## src/rtl/sync_fifo_stream_reader.sv

```systemverilog
// sync_fifo_stream_reader
// Read-side master for sync_fifo: pulls words through the FIFO read port and
// presents them on a valid/ready stream. A 2-entry output buffer hides the
// FIFO's one-cycle read latency so the stream can sustain one word per clock.

module sync_fifo_stream_reader #(
    parameter int DATA_W = 8,
    parameter int CNT_W  = 16
) (
    input  logic              clk,
    input  logic              rstn,
    input  logic              en,
    input  logic              fifo_empty,
    input  logic [DATA_W-1:0] fifo_rdata,
    output logic              fifo_rd_en,
    output logic              m_valid,
    input  logic              m_ready,
    output logic [DATA_W-1:0] m_data,
    output logic [CNT_W-1:0]  words_out,
    output logic              busy
);

    typedef enum logic [1:0] {
        EMPTY = 2'd0,
        ONE   = 2'd1,
        TWO   = 2'd2
    } occ_t;

    occ_t              occ;
    occ_t              occ_next;
    logic              inflight;
    logic              pop;
    logic [1:0]        occ_after_pop;
    logic [2:0]        occ_sum;
    logic [DATA_W-1:0] slot0;
    logic [DATA_W-1:0] slot1;

    assign m_valid = (occ != EMPTY);
    assign m_data  = slot0;
    assign busy    = m_valid | inflight;

    // Next occupancy and read gate: only read when the arriving word is sure to find a free slot
    always_comb begin
        pop           = 1'b0;
        occ_after_pop = 2'd0;
        occ_sum       = 3'd0;
        occ_next      = occ;
        fifo_rd_en    = 1'b0;

        pop           = m_valid & m_ready;
        occ_after_pop = 2'(occ) - {1'b0, pop};
        occ_sum       = {1'b0, occ_after_pop} + {2'b00, inflight};
        occ_next      = occ_t'(occ_sum[1:0]);
        fifo_rd_en    = rstn & en & ~fifo_empty & (occ_sum < 3'd2);
    end

    // Occupancy state and in-flight flag; reset drops any read still in flight
    always_ff @(posedge clk) begin
        if (!rstn) begin
            occ      <= EMPTY;
            inflight <= 1'b0;
        end else begin
            occ      <= occ_next;
            inflight <= fifo_rd_en;
        end
    end

    // Buffer slots: pop shifts slot1 to the head, arriving word lands at the tail
    always_ff @(posedge clk) begin
        if (!rstn) begin
            slot0 <= '0;
            slot1 <= '0;
        end else begin
            if (pop && (occ == TWO)) begin
                slot0 <= slot1;
            end
            if (inflight) begin
                if (occ_after_pop == 2'd0) begin
                    slot0 <= fifo_rdata;
                end else begin
                    slot1 <= fifo_rdata;
                end
            end
        end
    end

    // Delivered-word counter, wraps naturally at 2^CNT_W
    always_ff @(posedge clk) begin
        if (!rstn) begin
            words_out <= '0;
        end else if (pop) begin
            words_out <= words_out + CNT_W'(1);
        end
    end

    // The read gate must never let the buffer exceed two entries
    always_ff @(posedge clk) begin
        if (rstn) begin
            assert (occ_sum <= 3'd2);
        end
    end

endmodule

```

## config.mk

```make
export PLATFORM = ihp-sg13g2
export DESIGN_NAME = sync_fifo_stream_reader
export DESIGN_NICKNAME = d
export VERILOG_FILES = /design/src/rtl/sync_fifo_stream_reader.sv
export SDC_FILE = /design/constraint.sdc
export NUM_CORES = 1
export LEC_CHECK = 0
export CORE_UTILIZATION = 35
export CTS_BUF_LIST = sg13g2_buf_8
export CTS_CLUSTER_DIAMETER = 200
export DETAILED_ROUTE_END_ITERATION = 8
export DONT_BUFFER_PORTS = 1
export SYNTH_ARGS = -nofsm -noshare
export SYNTH_HDL_FRONTEND = slang
export SYNTH_SLANG_ARGS = --single-unit
```

## constraint.sdc

```tcl
create_clock -name clk -period 2.75 [get_ports clk]
set_clock_uncertainty 0.15 [all_clocks]
set_input_delay 0.55 -clock clk [delete_from_list [all_inputs] [get_ports clk]]
set_output_delay 0.55 -clock clk [all_outputs]
set_load 0.1 [all_outputs]
```

==> reports/results.ini, run 1 <==
[synthesis]
yosysTopAreaCell = dfrbpq_1
yosysWarnings = 1
yosysUniqueCellTypes = 29
ys_ff_latch = 35
synth_area_per_cell_sq_um = 17.8
syn_area_sq_mm = 0.00326
syn_inst = 183
synthTopCellsByArea = dfrbpq_1 53%, mux2_1 9.5%, nor2_1 5.3%
ys_seq_area_frac = 0.526
synth.top_cell.area_share = 0.526

[timing]
fin_crit_sh = 0.728
setup_viol = 0
drv_fanout = 0
slew_viol_final = 0
timing.final.ws_setup_ns = 0.749
min_period_ns = 2.00
timing.fmax_mhz = 500
fin_tns_setup_ns = 0
worstMarginPinSlew_ns = 0.596
rsz0062_at_grt = false
hold_viol_final = 0
slew_headroom = 0.762

[setup_path]
slowest_delay_ns = 0.40
critical_path_required_ns = 2.05
crit_buf_inv = 1
reg2reg_slack_ns = 1.03
reg2reg_depth = 5
r2r-end = words_out[13]$_SDFFE_PN0P_
critPathMaxFanout = 7
path_delay_family = simple AND/OR/NAND/NOR gates
crit_type = reg -> out
crit_chain = or2_1 > nand2b_1 > buf_1
startpoint = occ[0]$_SDFF_PN0_
end_kind = output pin
slowest_stage = or2_1
rr_startpoint = words_out[1]$_SDFFE_PN0P_
cp-start-kind = register
cp.arrival_ns = 1.30

[run]
drv_cap = 0

[die]
die_w_microns = 132
chipHeight_microns = 132
die_area_sq_mm = 0.0173
core_sq_mm = 0.00907
io_pins = 40
initial_core_util = 0.359
tap_cells = 0
rows = 25

[cts]
cts_resized = 0
postCtsHoldBufs = 0
clk_latency_ns = 0.17
cts-buffers-inserted = 9
clkTransAtPathRegs_ns = 0.03
cts_sinks = 35
cts_setup_buffers = 0
clk_path_buf_depth = 2
cts_tree = built
cts-htree-levels = 3
cts_root_buffer = buf_8

[hold_path]
hp-start = slot1[0]$_SDFFE_PN0P_
worstHoldPathType = reg -> reg
hold_end = m_data[0]$_SDFF_PN0_
hold_depth = 2

[drt]
firstDrtPassIters = 4
drc_errors = 0
drt-total-wl_microns = 5450
wire_per_inst_microns = 23.7
routed-wl-metal3_microns = 2430
dr_total_vias = 1236
drt_iter0_markers = 56
wl_metal2_microns = 2990
routed-wl-metal4_microns = 22
vias_per_cell = 5.37
drtAntennaViolNets = 0

[grt]
grt_pass1_vias = 1277
antenna_found_initial = 0
grt_use_total = 0.0489
grt_max_degree = 14
grt_pass1_wl_microns = 8900
grt_overflow = 0

[power_and_ir_drop]
power_frac_seq = 0.631
pwr-share-clk = 0.339
internal_power_uw = 954
p_leak_uw = 0.348
powerDensity_mw_per_mm2 = 309
p_switching_uw = 194
pwr-share-comb = 0.030
swShare = 0.169
worst_ir_drop_vdd_v = 0.00125

[place]
place.detailed.hpwl_microns = 4230
portBuffers = 0
placed_area_sq_mm = 0.00347
gp_congestion = 0.487
dp_slack_ns = 0.795
placed_cells = 216

[finish]
area_delta_synth_final_pct = 13.7
layout.nets = 240
layout-drive-gt1-share = 0.0609
antenna_cells = 0
fillers = 570
stdcell_count = 230
design_area_sq_mm = 0.00371

[outcome]
status = completed

==> registers in the layout (all words and copies together) (netlist names) <==
| name | count |
|---|---|
| slot1 | 8 |
| m_data | 8 |
| inflight | 1 |
| occ | 2 |
| words_out | 16 |
==> cell families (layout without fill, tap and decap cells) <==
family	Yosys count	count (layout)	synth area share
simple gates	81	81	0.230
flops	35	35	0.526
compound gates	22	22	0.0684
buf+inv	20	33	0.0479
mux	17	17	0.0946
xor+xnor	7	7	0.0312
other cells	1	35	0.00223
==> cells in the mapped netlist <==
| cell | count |
|---|---|
| dfrbpq_1 | 35 |
| nor2_1 | 24 |
| mux2_1 | 17 |
| nor3_1 | 14 |
| and2_1 | 11 |
| inv_1 | 11 |
| o21ai_1 | 10 |
| or3_1 | 8 |
| a21oi_1 | 7 |
| buf_1 | 6 |
| xnor2_1 | 6 |
| nand2_1 | 5 |
| a21oi_2 | 4 |
| nand3_1 | 4 |
| nand4_1 | 4 |
| buf_4 | 2 |
| nand2b_1 | 2 |
| nand3b_1 | 2 |
| a22oi_1 | 1 |
| and3_1 | 1 |
| and4_1 | 1 |
| buf_8 | 1 |
| nor2b_1 | 1 |
| nor3_2 | 1 |
| nor4_1 | 1 |
| or2_1 | 1 |
| or4_1 | 1 |
| tiehi | 1 |
| xor2_1 | 1 |
==> worst reg2reg max path, delay by kind of cell, from the launching register on <==
family,cells,stage delay (ns)
and+or+nand+nor,3,0.71
buffers and inverters,1,0.16
AOI/OAI and AO/OA,1,0.07
DFF,1,0.51
==> stage by stage <==
stage,power [uW],utilization,hold slack [ns]
floorplan,758,-,0.177
global placement,763,0.382,0.194
detailed placement,764,0.382,0.202
CTS,1160,0.409,0.215
global route,1190,0.409,0.254
finish,1150,0.409,0.219
==> power groups by stage <==
stage | registers, uW | logic, uW | clock network [uW]
2_1_floorplan | 728 | 29.6 | 0
3_3_place_gp | 730 | 33.1 | 0
3_5_place_dp | 730 | 33.7 | 0
4_1_cts | 724 | 33.8 | 401
5_1_grt | 724 | 38.8 | 425
6_report | 724 | 34.2 | 390
==> per-layer routing <==
| layer | track usage | share of wire |
|---|---|---|
| Metal2 | 0.123 | 0.55 |
| Metal3 | 0.0779 | 0.45 |
| Metal4 | 0 | 0.0040 |
| Metal5 | 0 | 0 |
==> cells in the final DEF (no fill, tap or decap), drive strengths merged <==
| master | synthesis | routed |
|---|---|---|
| nor2 | 24 | 24 |
| dfrbpq | 35 | 35 |
| or2 | 1 | 1 |
| or4 | 1 | 1 |
| nand4 | 4 | 4 |
| xor2 | 1 | 1 |
| mux2 | 17 | 17 |
| inv | 11 | 16 |
| tiehi | 1 | 35 |
| or3 | 8 | 8 |
| buf | 9 | 17 |
| and4 | 1 | 1 |
| nor2b | 1 | 1 |
| nand2 | 5 | 5 |
| nor4 | 1 | 1 |
| a21oi | 11 | 11 |
| xnor2 | 6 | 6 |
| nand2b | 2 | 2 |
| and2 | 11 | 11 |
| nand3 | 4 | 4 |
| a22oi | 1 | 1 |
| o21ai | 10 | 10 |
| nor3 | 15 | 15 |
| and3 | 1 | 1 |
| nand3b | 2 | 2 |
==> how the worst max path moves through the flow <==
stage               slack, ns  cells after the start         end
floorplan                0.34                      4  fifo_rd_en
global placement         0.81                      5  fifo_rd_en
detailed placement       0.79                      5  fifo_rd_en
CTS                      0.73                      3        busy
global route             0.70                      3        busy
finish                   0.75                      3        busy
==> area by class of cell <==
cell class	instances	area [sq um]	share of cell area
flip-flops and latches	35	1710	0.462
tie cells	35	254	0.0685
multi-input cells	127	1380	0.373
repair buffers	8	58.1	0.0157
inverters	11	59.9	0.0161
clock inverters	5	27.2	0.00734
clock buffers	9	212	0.0572
(Power assumes the default switching activity.)
==> run 2, diff against run 1 <==
Clock period 2.75 ns to 1.75 ns, I/O delays scaled along.
==> reports/results.ini, run 2 (synthesis gave the netlist of run 1 again) <==
[drt]
vias_per_cell = 5.34
firstDrtPassIters = 4
drt_iter0_markers = 70
drt-total-wl_microns = 5660
dr_total_vias = 1341
wire_per_inst_microns = 22.5
drc_errors = 0
drtAntennaViolNets = 0

[cts]
cts_tree = built
cts-buffers-inserted = 9
cts_resized = 0
clk_path_buf_depth = 2
cts-htree-levels = 3
cts_sinks = 35
clkTransAtPathRegs_ns = 0.03
cts_root_buffer = buf_8
cts_setup_buffers = 0
clk_latency_ns = 0.17
postCtsHoldBufs = 0

[power_and_ir_drop]
power_frac_seq = 0.621
p_switching_uw = 307
powerDensity_mw_per_mm2 = 466
swShare = 0.170
worst_ir_drop_vdd_v = 0.0149
pwr-share-comb = 0.040
p_leak_uw = 0.341
internal_power_uw = 1500
pwr-share-clk = 0.339

[setup_path]
crit_type = reg -> out
critPathMaxFanout = 6
cp.arrival_ns = 1.00
critical_path_required_ns = 1.25
cp-start-kind = register
slowest_delay_ns = 0.23
end_kind = output pin
slowest_stage = buf_2
path_delay_family = buffers and inverters
crit_chain = buf_1 > o21ai_1 > a21oi_1 > nor3_2 > buf_2
crit_buf_inv = 2

[place]
gp_congestion = 0.487
dp_slack_ns = 0.308
place.detailed.hpwl_microns = 4240
portBuffers = 0

[die]
io_pins = 40
die_area_sq_mm = 0.0173
rows = 25
chipHeight_microns = 132
tap_cells = 0
die_w_microns = 132
initial_core_util = 0.359
core_sq_mm = 0.00907

[timing]
worstMarginPinSlew_ns = 0.477
setup_viol = 0
rsz0062_at_grt = false
slew_headroom = 0.810
slew_viol_final = 0
fin_tns_setup_ns = 0
timing.final.ws_setup_ns = 0.252
hold_viol_final = 0
drv_fanout = 0
fin_crit_sh = 0.856
min_period_ns = 1.50
timing.fmax_mhz = 668

[finish]
post-route-util = 0.427
largest_reg_flops = 16
regMostFlops = words_out
final_cell_mix = 35 x dfrbpq_1, 35 x tiehi, 25 x buf_1, 24 x nor2_1, 17 x mux2_1
layout-drive-gt1-share = 0.0757
area_delta_synth_final_pct = 18.9
fillers = 555
layout.nets = 261
antenna_cells = 0

[outcome]
status = completed

[grt]
grt_use_total = 0.0486
grt_overflow = 0
antenna_found_initial = 0
grt_max_degree = 14
grt_pass1_vias = 1377
grt_pass1_wl_microns = 8990

[hold_path]
worstHoldPathType = in -> reg

[run]
drv_cap = 0

## run 2: changes by cell type in the layout (fill, tap and decap cells not counted)
cell	previous run	this run
buf_2	0	4
nor3_2	1	2
nor3_1	14	13
buf_1	8	25
## run 2: layout make-up
| cell class | instances | area, sq um | area share |
|---|---|---|---|
| tie | 35 | 254 | 0.0655 |
| timing repair buffer | 29 | 218 | 0.0562 |
| sequential | 35 | 1710 | 0.442 |
| inverter | 11 | 59.9 | 0.0154 |
| clock buffer | 9 | 212 | 0.0548 |
| clock inverter | 5 | 27.2 | 0.00702 |
| multi-input combinational | 127 | 1390 | 0.359 |
## run 2: metrics by stage
stage	cell area [sq um]	instances	total power, uW	hold slack (ns)
after global routing	3880	251	1870	0.0704
after global placement	3640	237	1200	0.173
after CTS	3880	251	1820	0.0787
after detailed placement	3640	237	1200	0.195
after floorplan	3510	217	1190	0.177
final	3880	251	1810	0.0889
## run 2: power groups by stage
stage               sequential [uW]  clock (uW)  combinational [uW]
finish                         1120         613                71.9
floorplan                      1140           0                46.8
detailed placement             1130           0                71.6
global placement               1130           0                70.9
global route                   1120         665                79.7
CTS                            1120         630                71.9
## run 2: path summary, 6_finish.rpt
check,slack [ns],endpoint,depth (start not counted),from
setup / recovery,0.25,fifo_rd_en,5,occ[1]$_SDFF_PN0_
hold / removal,0.09,inflight$_SDFF_PN0_,1,fifo_empty
setup reg to reg,0.36,words_out[9]$_SDFFE_PN0P_,5,occ[0]$_SDFF_PN0_
hold reg to reg,0.20,m_data[0]$_SDFF_PN0_,2,slot1[0]$_SDFFE_PN0P_
## run 2: layer usage
metal   global-route usage  vias up  routed length [microns]  share of wire
Metal5                   0        -                        0              0
Metal4             0.00137        0                       69          0.012
Metal3              0.0759       25                     2500           0.44
Metal2               0.123      564                     3090           0.55
Metal1                   -      752                        -              -
